File: src/rtl/pipe_stage_buf.sv
// Inter-stage pipeline register: 2-entry skid buffer with valid/ready handshake,
// flush/stall control, bubble zeroing and saturating stall/flush counters.
module pipe_stage_buf #(
   parameter int unsigned W           = 32,
   parameter int unsigned BUBBLE_ZERO = 1,
   parameter int unsigned CNT_W       = 16
) (
   input  logic             cpu_clk,
   input  logic             cpu_rst,
   input  logic             in_valid,
   output logic             in_ready,
   input  logic [W-1:0]     in_data,
   output logic             out_valid,
   input  logic             out_ready,
   output logic [W-1:0]     out_data,
   input  logic             stall,
   input  logic             flush,
   input  logic             clr_cnt,
   output logic [CNT_W-1:0] stall_cnt,
   output logic [CNT_W-1:0] flush_cnt
);

   // State bits are {m_v, s_v}; 2'b01 is unreachable.
   typedef enum logic [1:0] {
      EMPTY = 2'b00,
      ONE   = 2'b10,
      FULL  = 2'b11
   } state_t;

   localparam logic [CNT_W-1:0] CNT_MAX = '1;

   state_t           state, state_nxt;
   logic [W-1:0]     m_d, m_d_nxt;
   logic [W-1:0]     s_d, s_d_nxt;
   logic [CNT_W-1:0] stall_cnt_nxt, flush_cnt_nxt;
   logic             m_v, s_v, rdy, acc, pop;

   assign m_v       = state[1];
   assign s_v       = state[0];
   assign out_valid = m_v;
   assign in_ready  = ~s_v;
   assign out_data  = m_d;

   assign rdy = out_ready & ~stall;
   assign acc = in_valid & in_ready;
   assign pop = m_v & rdy;

   always_ff @(posedge cpu_clk or posedge cpu_rst) begin
      if (cpu_rst) begin
         state     <= EMPTY;
         m_d       <= '0;
         s_d       <= '0;
         stall_cnt <= '0;
         flush_cnt <= '0;
      end else begin
         state     <= state_nxt;
         m_d       <= m_d_nxt;
         s_d       <= s_d_nxt;
         stall_cnt <= stall_cnt_nxt;
         flush_cnt <= flush_cnt_nxt;
      end
   end

   always_comb begin
      state_nxt = state;
      m_d_nxt   = m_d;
      s_d_nxt   = s_d;

      if (flush) begin
         // Flush beats any transfer; a same-cycle accepted beat is dropped.
         state_nxt = EMPTY;
         if (BUBBLE_ZERO != 0) m_d_nxt = '0;
      end else begin
         unique case (state)
            EMPTY: begin
               if (acc) begin
                  m_d_nxt   = in_data;
                  state_nxt = ONE;
               end
            end
            ONE: begin
               if (pop && acc) begin
                  m_d_nxt = in_data;
               end else if (pop) begin
                  state_nxt = EMPTY;
                  if (BUBBLE_ZERO != 0) m_d_nxt = '0;
               end else if (acc) begin
                  s_d_nxt   = in_data;
                  state_nxt = FULL;
               end
            end
            FULL: begin
               if (pop) begin
                  m_d_nxt   = s_d;
                  state_nxt = ONE;
               end
            end
            default: state_nxt = EMPTY;
         endcase
      end
   end

   // Saturating performance counters; clear wins over increment.
   always_comb begin
      stall_cnt_nxt = stall_cnt;
      flush_cnt_nxt = flush_cnt;
      if (clr_cnt) begin
         stall_cnt_nxt = '0;
         flush_cnt_nxt = '0;
      end else begin
         if (m_v && !rdy && stall_cnt != CNT_MAX)
            stall_cnt_nxt = stall_cnt + CNT_W'(1);
         if (flush && (m_v || s_v) && flush_cnt != CNT_MAX)
            flush_cnt_nxt = flush_cnt + CNT_W'(1);
      end
   end

endmodule

File: config.mk
export PLATFORM = asap7
export DESIGN_NAME = pipe_stage_buf
export DESIGN_NICKNAME = d
export VERILOG_FILES = /design/src/rtl/pipe_stage_buf.sv
export SDC_FILE = /design/constraint.sdc
export NUM_CORES = 1
export LEC_CHECK = 0
export BUFFER_PORTS_ARGS = -buffer_cell BUFx2_ASAP7_75t_R
export CAP_MARGIN = 15
export CELL_PAD_IN_SITES_DETAIL_PLACEMENT = 1
export CELL_PAD_IN_SITES_GLOBAL_PLACEMENT = 1
export CORE_MARGIN = 1
export CORE_UTILIZATION = 45
export CORNER = BC
export CTS_CLUSTER_SIZE = 25
export DETAILED_ROUTE_END_ITERATION = 7
export HOLD_SLACK_MARGIN = 2.0
export PLACE_DENSITY_LB_ADDON = 0.25
export REMOVE_ABC_BUFFERS = 1
export SLEW_MARGIN = 30
export SYNTH_ARGS = -nofsm -noshare
export SYNTH_HDL_FRONTEND = slang
export SYNTH_SLANG_ARGS = --single-unit
File: constraint.sdc
# times in ps, capacitances in fF
create_clock -name cpu_clk -period 544 [get_ports cpu_clk]
set_input_delay 108.8 -clock cpu_clk [delete_from_list [all_inputs] [get_ports cpu_clk]]
set_output_delay 108.8 -clock cpu_clk [all_outputs]
set_load 2 [all_outputs]
# Word-level counts from Yosys, hierarchy flattened
# Index checks and enable logic that the tools add are counted.
totals:
  register_bits: 98
  output_inout_bits: 66
classes:
  addsub: 2
  eq_ne: 9
  n_mux: 17
  bitwise_logic: 8
  n_reduce_logical: 14
op_table:
  columns: ["op", "count"]
  rows:
  - ["32-bit 2-to-1 mux", 5]
  - ["32-bit one-hot mux with 3 select lines", 1]
  - ["16-bit 2-to-1 mux", 4]
  - ["16-bit by 1-bit adder with 16-bit output, second input constant", 2]
  - ["16-bit inequality test, second input constant", 2]
  - ["2-bit 2-to-1 mux", 6]
  - ["3-bit inequality test, second input constant", 3]
  - ["4-bit inequality test, second input constant", 2]
  - ["4-bit AND reduction", 2]
  - ["2-bit one-hot mux with 3 select lines", 1]
  - ["1-bit logical AND", 5]
  - ["1-bit inverter", 5]
  - ["5-bit AND reduction", 1]
  - ["2-bit equality test, second input constant", 2]
  - ["2-bit nonzero test", 2]
  - ["4-bit nonzero test", 1]
  - ["1-bit AND", 3]
  - ["2-bit logical NOT", 1]
  - ["1-bit logical NOT", 1]
  - ["1-bit logical OR", 1]

# Longest topological paths before layout
# Gate-level depths: netlist of run 1.
logic_depth:
  depth_word: 7
  ltp_mapped: 7
  ltp_nobuf: 5

# Worst setup path before layout of run 1
# No wires, ideal clock.
synth_timing:
  kind: "input port to flip-flop"
  startpoint: "input stall"
  endpoint: "register s_d[10]"
  arrival_time_ps: 235.7
  required_ps: 529.3
  setup_slack_ps: 293.7
  cell_stages: 7
  cell_sequence: "INVx1 > AO21x1 > OR3x1 > BUFx2 > BUFx2 > NAND2x1 > OA21x2"
synth_via:
  elab_chain_cells: 6
synth_rtl:
  columns: ["element", "line", "source"]
  rows:
  - ["start, declared", "16", "input logic stall,"]
  - ["1-bit inverter *", "44", "assign rdy = out_ready & ~stall;"]
  - ["1-bit AND *", "44", null]
  - ["1-bit AND *", "46", "assign pop = m_v & rdy;"]
  - ["1-bit logical AND", "82", "if (pop && acc) begin"]
  - ["1-bit inverter (no source line)", null, null]
  - ["5-bit AND reduction (no source line) *", null, null]
  - ["end signal, assigned", "58", "s_d <= s_d_nxt;"]
  - ["end, declared", "34", "logic [W-1:0] s_d, s_d_nxt;"]
# Mark *: on every way between the ends. The rest lies on a longest branch, timed or not.
# A chain may end at the register's enable or synchronous reset.

# Worst setup path in the final report of run 1
layout_timing:
  startpoint: "input stall"
  endpoint: "register s_d[0]"
# The elaborated chain is that of the path after synthesis.

==> flow_summary.yaml, run 1 <==
timing:
  rsz0062_at_grt: "no"
  timing.final.crit_period_ps: 276
  finClkSkew_ps: 3.33
  worst_slew_pin_slew_ps: 205
  hold_viol_final: 0
  worst_slack_ps: 268
  period_share_pct: 50.7
  slew_viol_final: 0
  finalSetupTns_ps: 0
  holdWs_ps: 42.0
  max_slew_margin_pct: 36.1
  finalSetupViolCount: 0
  fmax_mhz: 3630
worst_setup_path:
  ff2ff_setup_slack_ps: 286
  crit_path_max_incr_delay_ps: 96
  reg2reg_from: "state[1]"
  path_buf_inv: 2
  worstRegToRegCells: 4
  cp_cell_sequence: "BUFx2, INVx1, AO21x1, OR3x2, NAND2x1, OA21x2"
  worst_ep_required_time_ps: 578
  critPathArrivalTime_ps: 310
  cp-end-kind: "flop"
  critical_path.max_fanout: 64
  slowest_stage: "OR3x2"
  path_class: "in2reg"
  crit_family: "simple AND/OR/NAND/NOR gates"
  reg2reg_to: "s_d[0]"
  critPathLaunchType: "input pin"
global_routing:
  grt_max_degree: 67
  grt_pass1_wl_um: 2430
  overflow: 0
  grt_pass1_vias: 5008
  grt_use_total_pct: 8.61
yosys:
  yosysTopAreaCellShare_pct: 50.4
  synth_cell_type_count: 28
  syn_avg_cell_area_um2: 0.141
  synth-seq-cells: 98
  ys.flop_type: "DFFASRHQNx1"
  yosys_warnings: 1
  seq_area_frac_synth_pct: 50.4
  synth_area_um2: 73.7
  synth_area_leaders: "DFFASRHQNx1, INVx1, OA21x2"
  syn_inst: 522
  synth-async-reset-ratio_pct: 100
  synth_largest_area_cell: "DFFASRHQNx1"
  ys_top_cells_by_count: "INVx1, DFFASRHQNx1, OA21x2"
  synth_most_common_cell: "INVx1"
run_status:
  outcome: "complete, no violations"
floorplan:
  core.rowCount: 47
  ios: 105
  fp.dieH_um: 14.8
  start_util_pct: 45.6
  chipWidth_um: 14.8
  die_area_um2: 219
  core_area_um2: 162
power_and_ir_drop:
  peakVddDrop_v: 0.00190
  power_density_nw_per_um2: 6260
  total_power_mw: 0.561
  p_leak_nw: 41.2
clock_network:
  cts_buffers: 9
  cts_tree: "done"
  clk_latency_ps: 48
  postCtsSetupRepairBufs: 0
  cts_sinks: 98
  clockRootBuffer: "BUFx4"
  h-tree-depth: 3
  clockBufferDepth: 2
  ctsHoldBuffers: 0
  clk_pin_slew_ps: 21
  cts_resized: 0
cells_and_area:
  drive_above_1_share_pct: 29.7
  diodes: 0
  synthToLayoutAreaGrowth_pct: 21.6
  fin_area_um2: 89.6
  utilization_pct: 55.4
  fillers: 1180
  instances_no_fill: 811
  nets: 753
hold_path:
  hp-class: "reg2reg"
  hold_depth: 1
  worstHoldEndpoint: "flush_cnt[5]"
  hold_start: "flush_cnt[5]"
drt:
  drtPass1Iterations: 3
  route.detailed.drc: 0
  vias_per_cell: 6.34
  wl_um: 1490
  postRouteAntennaNets: 0
  vias: 5139
  avgRoutedWirePerCell_um: 1.84
  drt-initial-drc-count: 115
flow_run:
  drv_cap: 0
placed_design:
  placed_cell_area_um2: 86.6
  dp.cells: 793
  routabilityCongestion: 0.539
  numPortBuffers: 104
  dp_slack_ps: 220
  dp_hpwl_um: 1060
kinds of logic after synthesis:
logic type | count (synthesis) | share of synthesized area [%]
simple gates | 141 | 17.7
compound gates | 139 | 20.4
xor+xnor | 12 | 2.65
buf+inv | 131 | 8.78
other cells | 1 | 0.0593
flops | 98 | 50.4
worst reg2reg max path: stages (launching register included):
cell	delay [ps]
DFFASRHQNx1	65
AO21x1	26
OR3x2	96
NAND2x1	39
OA21x2	19
layer usage:
metal	routed length (µm)	global-route usage, %
M2	575	19.4
M6	0	0
M3	721	17.2
M4	144	2.71
M5	53	2.90
M7	0	0
how the worst max path moves through the flow:
stage / start / end / slack [ps] / depth (start not counted)
global placement: stall / s_d[14] / 226 / 6
global route: stall / s_d[6] / 261 / 6
floorplan: stall / s_d[0] / 191 / 5
CTS: stall / s_d[0] / 272 / 6
detailed placement: stall / s_d[0] / 220 / 6
finish: stall / s_d[0] / 268 / 6
report_power, final:
group | switching (mW) | internal [mW]
clock | 0.0877 | 0.0819
sequential | 0.0253 | 0.238
combinational | 0.0628 | 0.0654
placed cells by master (no fill, tap or decap), types with 3 or more instances in the layout:
master,instances
OR4x2,4
AND2x2,13
NAND2x1,38
BUFx2,104
AND3x1,14
OA21x2,44
TIEHIx1,98
INVx1,105
OA211x2,10
NOR2x1,40
NOR3x1,4
OR3x1,8
DFFASRHQNx1,98
AO21x1,41
XNOR2x2,10
OR2x2,3
BUFx16f,3
AND4x1,5
AO22x1,32
OAI21x1,3
BUFx4,9
OR4x1,8
AOI21x1,5
cell type report:
cell class | instances | area [µm²] | area share, %
Inverter | 106 | 4.65 | 5.19
Tap cell | 94 | 2.74 | 3.06
Sequential cell | 98 | 37.1 | 41.5
Clock buffer | 13 | 1.74 | 1.94
Timing Repair Buffer | 109 | 8.89 | 9.93
Tie cell | 98 | 4.29 | 4.78
Multi-Input combinational cell | 292 | 30.1 | 33.6
Clock inverter | 1 | 0.0729 | 0.0814
sequential cells by signal, indices dropped and copies added (netlist names):
register	flops
flush_cnt	16
stall_cnt	16
s_d	32
out_data	32
state	2
Power figures use the tool's default switching activity.
==> run 2: changes to the inputs <==
- clock period: 544 -> 260 ps (I/O delays scaled with it)
==> run 2 against run 1 <==
Against the previous run:
- combinational power rose by 110%
- sequential power rose by 110%
- critical path depth fell by 1
- setup slack got worse by 230 ps
- critical endpoint is now flush_cnt[14]
- largest cell class unchanged
==> flow_summary.yaml, run 2 (synthesis gave the netlist of run 1 again) <==
timing:
  timing.final.crit_period_ps: 224
  max_slew_margin_pct: 54.8
  finalSetupTns_ps: 0
  period_share_pct: 86.0
  fmax_mhz: 4470
  hold_viol_final: 0
  finalSetupViolCount: 0
  worst_slew_pin_slew_ps: 145
  rsz0062_at_grt: "no"
  slew_viol_final: 0
  holdWs_ps: 14.6
  finClkSkew_ps: 3.31
drt:
  route.detailed.drc: 0
  vias: 5169
  vias_per_cell: 6.33
  drtPass1Iterations: 3
  drt-initial-drc-count: 142
  wl_um: 1510
  avgRoutedWirePerCell_um: 1.84
  postRouteAntennaNets: 0
worst_setup_path:
  slowest_stage: "DFFASRHQNx1"
  crit_path_max_incr_delay_ps: 56
  path_class: "reg2reg"
  worst_ep_required_time_ps: 298
  reg2reg_from: "flush_cnt[0]"
  critPathArrivalTime_ps: 261
  critical_path.max_fanout: 8
  cp-end-kind: "flop"
  cp_cell_sequence: "OR4x2, OR4x2, OR5x1, XNOR2x1, AND2x4"
  worstRegToRegCells: 5
  critPathLaunchType: "flop"
  crit_start: "flush_cnt[0]"
  crit_path_frequent_cell: "OR4x2"
placed_design:
  dp_hpwl_um: 1100
  routabilityCongestion: 0.537
  numPortBuffers: 104
  dp.cells: 802
power_and_ir_drop:
  p_int_mw: 0.793
  swShare_pct: 31.6
  power_frac_comb_pct: 22.7
  peakVddDrop_v: 0.00370
  p_sw_mw: 0.367
  total_power_mw: 1.16
  clockPowerShare_pct: 29.8
  power_density_nw_per_um2: 13000
  seq_power_share_pct: 47.5
  p_leak_nw: 41.1
floorplan:
  fp.dieH_um: 14.8
  core_area_um2: 162
  start_util_pct: 45.6
  die_area_um2: 219
  ios: 105
  core.rowCount: 47
  chipWidth_um: 14.8
clock_network:
  clockBufferDepth: 2
  clockRootBuffer: "BUFx4"
  cts_tree: "done"
  clk_latency_ps: 49
  ctsHoldBuffers: 0
  cts_sinks: 98
  h-tree-depth: 3
  postCtsSetupRepairBufs: 0
  cts_buffers: 9
  clk_pin_slew_ps: 23
  cts_resized: 0
hold_path:
  hold_depth: 2
  hold_start: "in_data[12]"
  hp-class: "in2reg"
cells_and_area:
  diodes: 0
  drive_above_1_share_pct: 30.3
  nets: 758
  instances_no_fill: 817
  most-common-layout-cells: "BUFx2, INVx1, DFFASRHQNx1, TIEHIx1, OA21x2"
  layout_commonest_cell: "BUFx2"
  fillers: 1196
  synthToLayoutAreaGrowth_pct: 21.3
global_routing:
  grt_max_degree: 99
  grt_pass1_wl_um: 2470
  grt_pass1_vias: 5154
  grt_use_total_pct: 8.78
  overflow: 0
run_status:
  outcome: "complete, no violations"
flow_run:
  drv_cap: 0
## run 2: cell count changes in the layout (fill, tap and decap cells not counted), sizes merged
cell  previous run  this run
BUF            122       128
## run 2: metal layers
layer  share of wire, %  global-route usage [%]  routed length (µm)
M2                   37                    19.2                 556
M3                   49                    17.6                 741
M4                  9.6                    3.08                 145
M5                  4.1                    3.27                  62
M6                    0                       0                   0
M7                    0                       0                   0
## run 2: power by group through the flow
stage          clock network (mW)  registers (mW)  logic, mW
2_1_floorplan                   0           0.559      0.204
3_3_place_gp                    0           0.562      0.259
3_5_place_dp                    0           0.564      0.264
4_1_cts                     0.349           0.552      0.265
5_1_grt                     0.367           0.555      0.279
6_report                    0.346           0.551      0.263
## run 2: metrics by stage
step / util (%) / cell area [µm²] / setup slack, ps
2_1_floorplan: - / 76.1 / -37.9
3_3_place_gp: 54.2 / 87.7 / 43.6
3_5_place_dp: 54.2 / 87.7 / 39.2
4_1_cts: 55.3 / 89.4 / 36.6
5_1_grt: 55.3 / 89.4 / 31.4
6_report: 55.3 / 89.4 / 36.4
## run 2: final timing paths
check / endpoint / slack (ps)
max: flush_cnt[14] / 36
min: s_d[12] / 15
max reg2reg: flush_cnt[14] / 36
min reg2reg: flush_cnt[5] / 42
max in group asynchronous: s_d[16] / 190
min in group asynchronous: stall_cnt[12] / 27
## run 2: area by class of cell
type                       instances  area (µm²)  area share [%]
multi-input combinational        292        30.1            33.6
timing repair buffer             114        8.75            9.78
tap                               94        2.74            3.06
clock buffer                      14        1.71            1.91
inverter                         106        4.65            5.20
tie                               98        4.29            4.79
clock inverter                     1      0.0729          0.0815
sequential                        98        37.1            41.5
## run 2: critical path, delay by kind of cell (launching register included)
kind	cells	cell delay [ps]
simple gates	4	143
flops	1	56
xor+xnor	1	13
==> run 3: changes to the inputs <==
- BUFFER_PORTS_ARGS: -buffer_cell BUFx2_ASAP7_75t_R -> not set
- DONT_BUFFER_PORTS: not set -> 1
==> run 3 against run 2 <==
Against the previous run:
- flip-flop and latch count unchanged
- design area decreased by 5.7%
- global-route usage decreased by 0.14 points
- largest cell class unchanged
- combinational power decreased by 9.5%
- non-clock buffer count decreased by 70
- via count decreased by 4.8%
- final cell count decreased by 8.4%
- count of clock-buffer cells in the layout decreased by 1
- power decreased by 2.1%
==> flow_summary.yaml, run 3 (synthesis gave the netlist of run 1 again) <==
timing:
  holdWs_ps: 6.91
  rsz0062_at_grt: "no"
  fmax_mhz: 4410
  timing.final.crit_period_ps: 227
  worst_slew_pin_slew_ps: 153
  period_share_pct: 87.2
  finClkSkew_ps: 3.27
  max_slew_margin_pct: 52.1
  hold_viol_final: 0
  slew_viol_final: 0
  finalSetupViolCount: 0
  finalSetupTns_ps: 0
floorplan:
  core_area_um2: 162
  die_area_um2: 219
  ios: 105
  core.rowCount: 47
  start_util_pct: 45.6
  chipWidth_um: 14.8
  fp.dieH_um: 14.8
placed_design:
  placed_cell_area_um2: 79.9
  dp_hpwl_um: 1010
  routabilityCongestion: 0.539
  numPortBuffers: 0
drt:
  avgRoutedWirePerCell_um: 2.00
  drtPass1Iterations: 3
  vias: 4922
  drt-initial-drc-count: 121
  route.detailed.drc: 0
  wl_m2_um: 538
  postRouteAntennaNets: 0
  wl_um: 1500
  vias_per_cell: 6.58
  wl_m3_um: 705
  wl_m4_um: 181
clock_network:
  cts_resized: 0
  h-tree-depth: 3
  clockBufferDepth: 2
  clk_pin_slew_ps: 21
  cts_sinks: 98
  cts_buffers: 9
  cts_tree: "done"
  postCtsSetupRepairBufs: 0
  ctsHoldBuffers: 33
  clockRootBuffer: "BUFx4"
  clk_latency_ps: 49
cells_and_area:
  synthToLayoutAreaGrowth_pct: 14.4
  most-common-layout-cells: "INVx1, DFFASRHQNx1, TIEHIx1"
  drive_above_1_share_pct: 22.9
  diodes: 0
  fin_area_um2: 84.3
  layout_commonest_cell: "INVx1"
  fillers: 1104
  nets: 688
flow_run:
  drv_cap: 0
global_routing:
  grt_max_degree: 99
  overflow: 0
  grt_use_total_pct: 8.64
  grt_pass1_wl_um: 2380
  grt_pass1_vias: 4755
power_and_ir_drop:
  p_leak_nw: 36.9
  peakVddDrop_v: 0.00348
  power_density_nw_per_um2: 13500
worst_setup_path:
  critPathLaunchType: "flop"
  crit_start: "state[1]"
  reg2reg_from: "state[1]"
  crit_path_max_incr_delay_ps: 64
  critical_path.max_fanout: 22
  cp_cell_sequence: "INVx1, AND3x1, BUFx6f, AO22x1, AO21x1"
  critPathArrivalTime_ps: 263
  path_class: "reg2reg"
  cp-end-kind: "flop"
  slowest_stage: "DFFASRHQNx1"
  worst_ep_required_time_ps: 296
hold_path:
  hp-class: "in2reg"
  hold_start: "clr_cnt"
run_status:
  outcome: "complete, no violations"
run 3: critical path: cells and delay by family, from the launching register on:
family | cells | cell delay, ps
buffers and inverters | 2 | 55
AOI/OAI and AO/OA | 2 | 37
DFF | 1 | 64
and+or+nand+nor | 1 | 46
run 3: per-stage QoR:
step	worst slack (ps)	utilization, %	instances	power (mW)
2_1_floorplan	-37.9	-	594	0.763
3_3_place_gp	43.0	49.4	696	0.781
3_5_place_dp	39.8	49.4	696	0.786
4_1_cts	37.8	52.0	745	1.14
5_1_grt	23.9	52.2	748	1.18
6_report	33.2	52.2	748	1.14
run 3: power breakdown:
group | switching, mW | internal [mW] | total, mW
Combinational | 0.124 | 0.115 | 0.238
Sequential | 0.0515 | 0.498 | 0.550
Clock | 0.192 | 0.155 | 0.347
Total | 0.367 | 0.768 | 1.14
run 3: area by class of cell:
type | instances | area (µm²) | share of cell area [%]
flip-flops and latches | 98 | 37.1 | 44.0
multi-input cells | 292 | 30.1 | 35.7
inverters | 106 | 4.65 | 5.51
tie cells | 98 | 4.29 | 5.08
repair buffers | 44 | 3.62 | 4.29
well taps | 94 | 2.74 | 3.25
clock buffers | 13 | 1.57 | 1.87
clock inverters | 3 | 0.248 | 0.294
run 3: metal layers:
layer	part of all wire, %	vias to the layer above	GRT usage, %
M7	0	-	0
M6	0	0	0
M5	4.8	0	3.38
M4	12	57	3.47
M3	47	281	16.9
M2	36	2745	18.8
M1	-	1839	-
run 3: final timing paths:
path,to,slack [ps],cells past startpoint
hold reg to reg,flush_cnt[5],42,1
max in group asynchronous,out_data[28],202,2
hold / removal,stall_cnt[8],7,2
min in group asynchronous,stall_cnt[14],8,2
setup reg to reg,out_data[6],33,5
setup / recovery,out_data[6],33,5
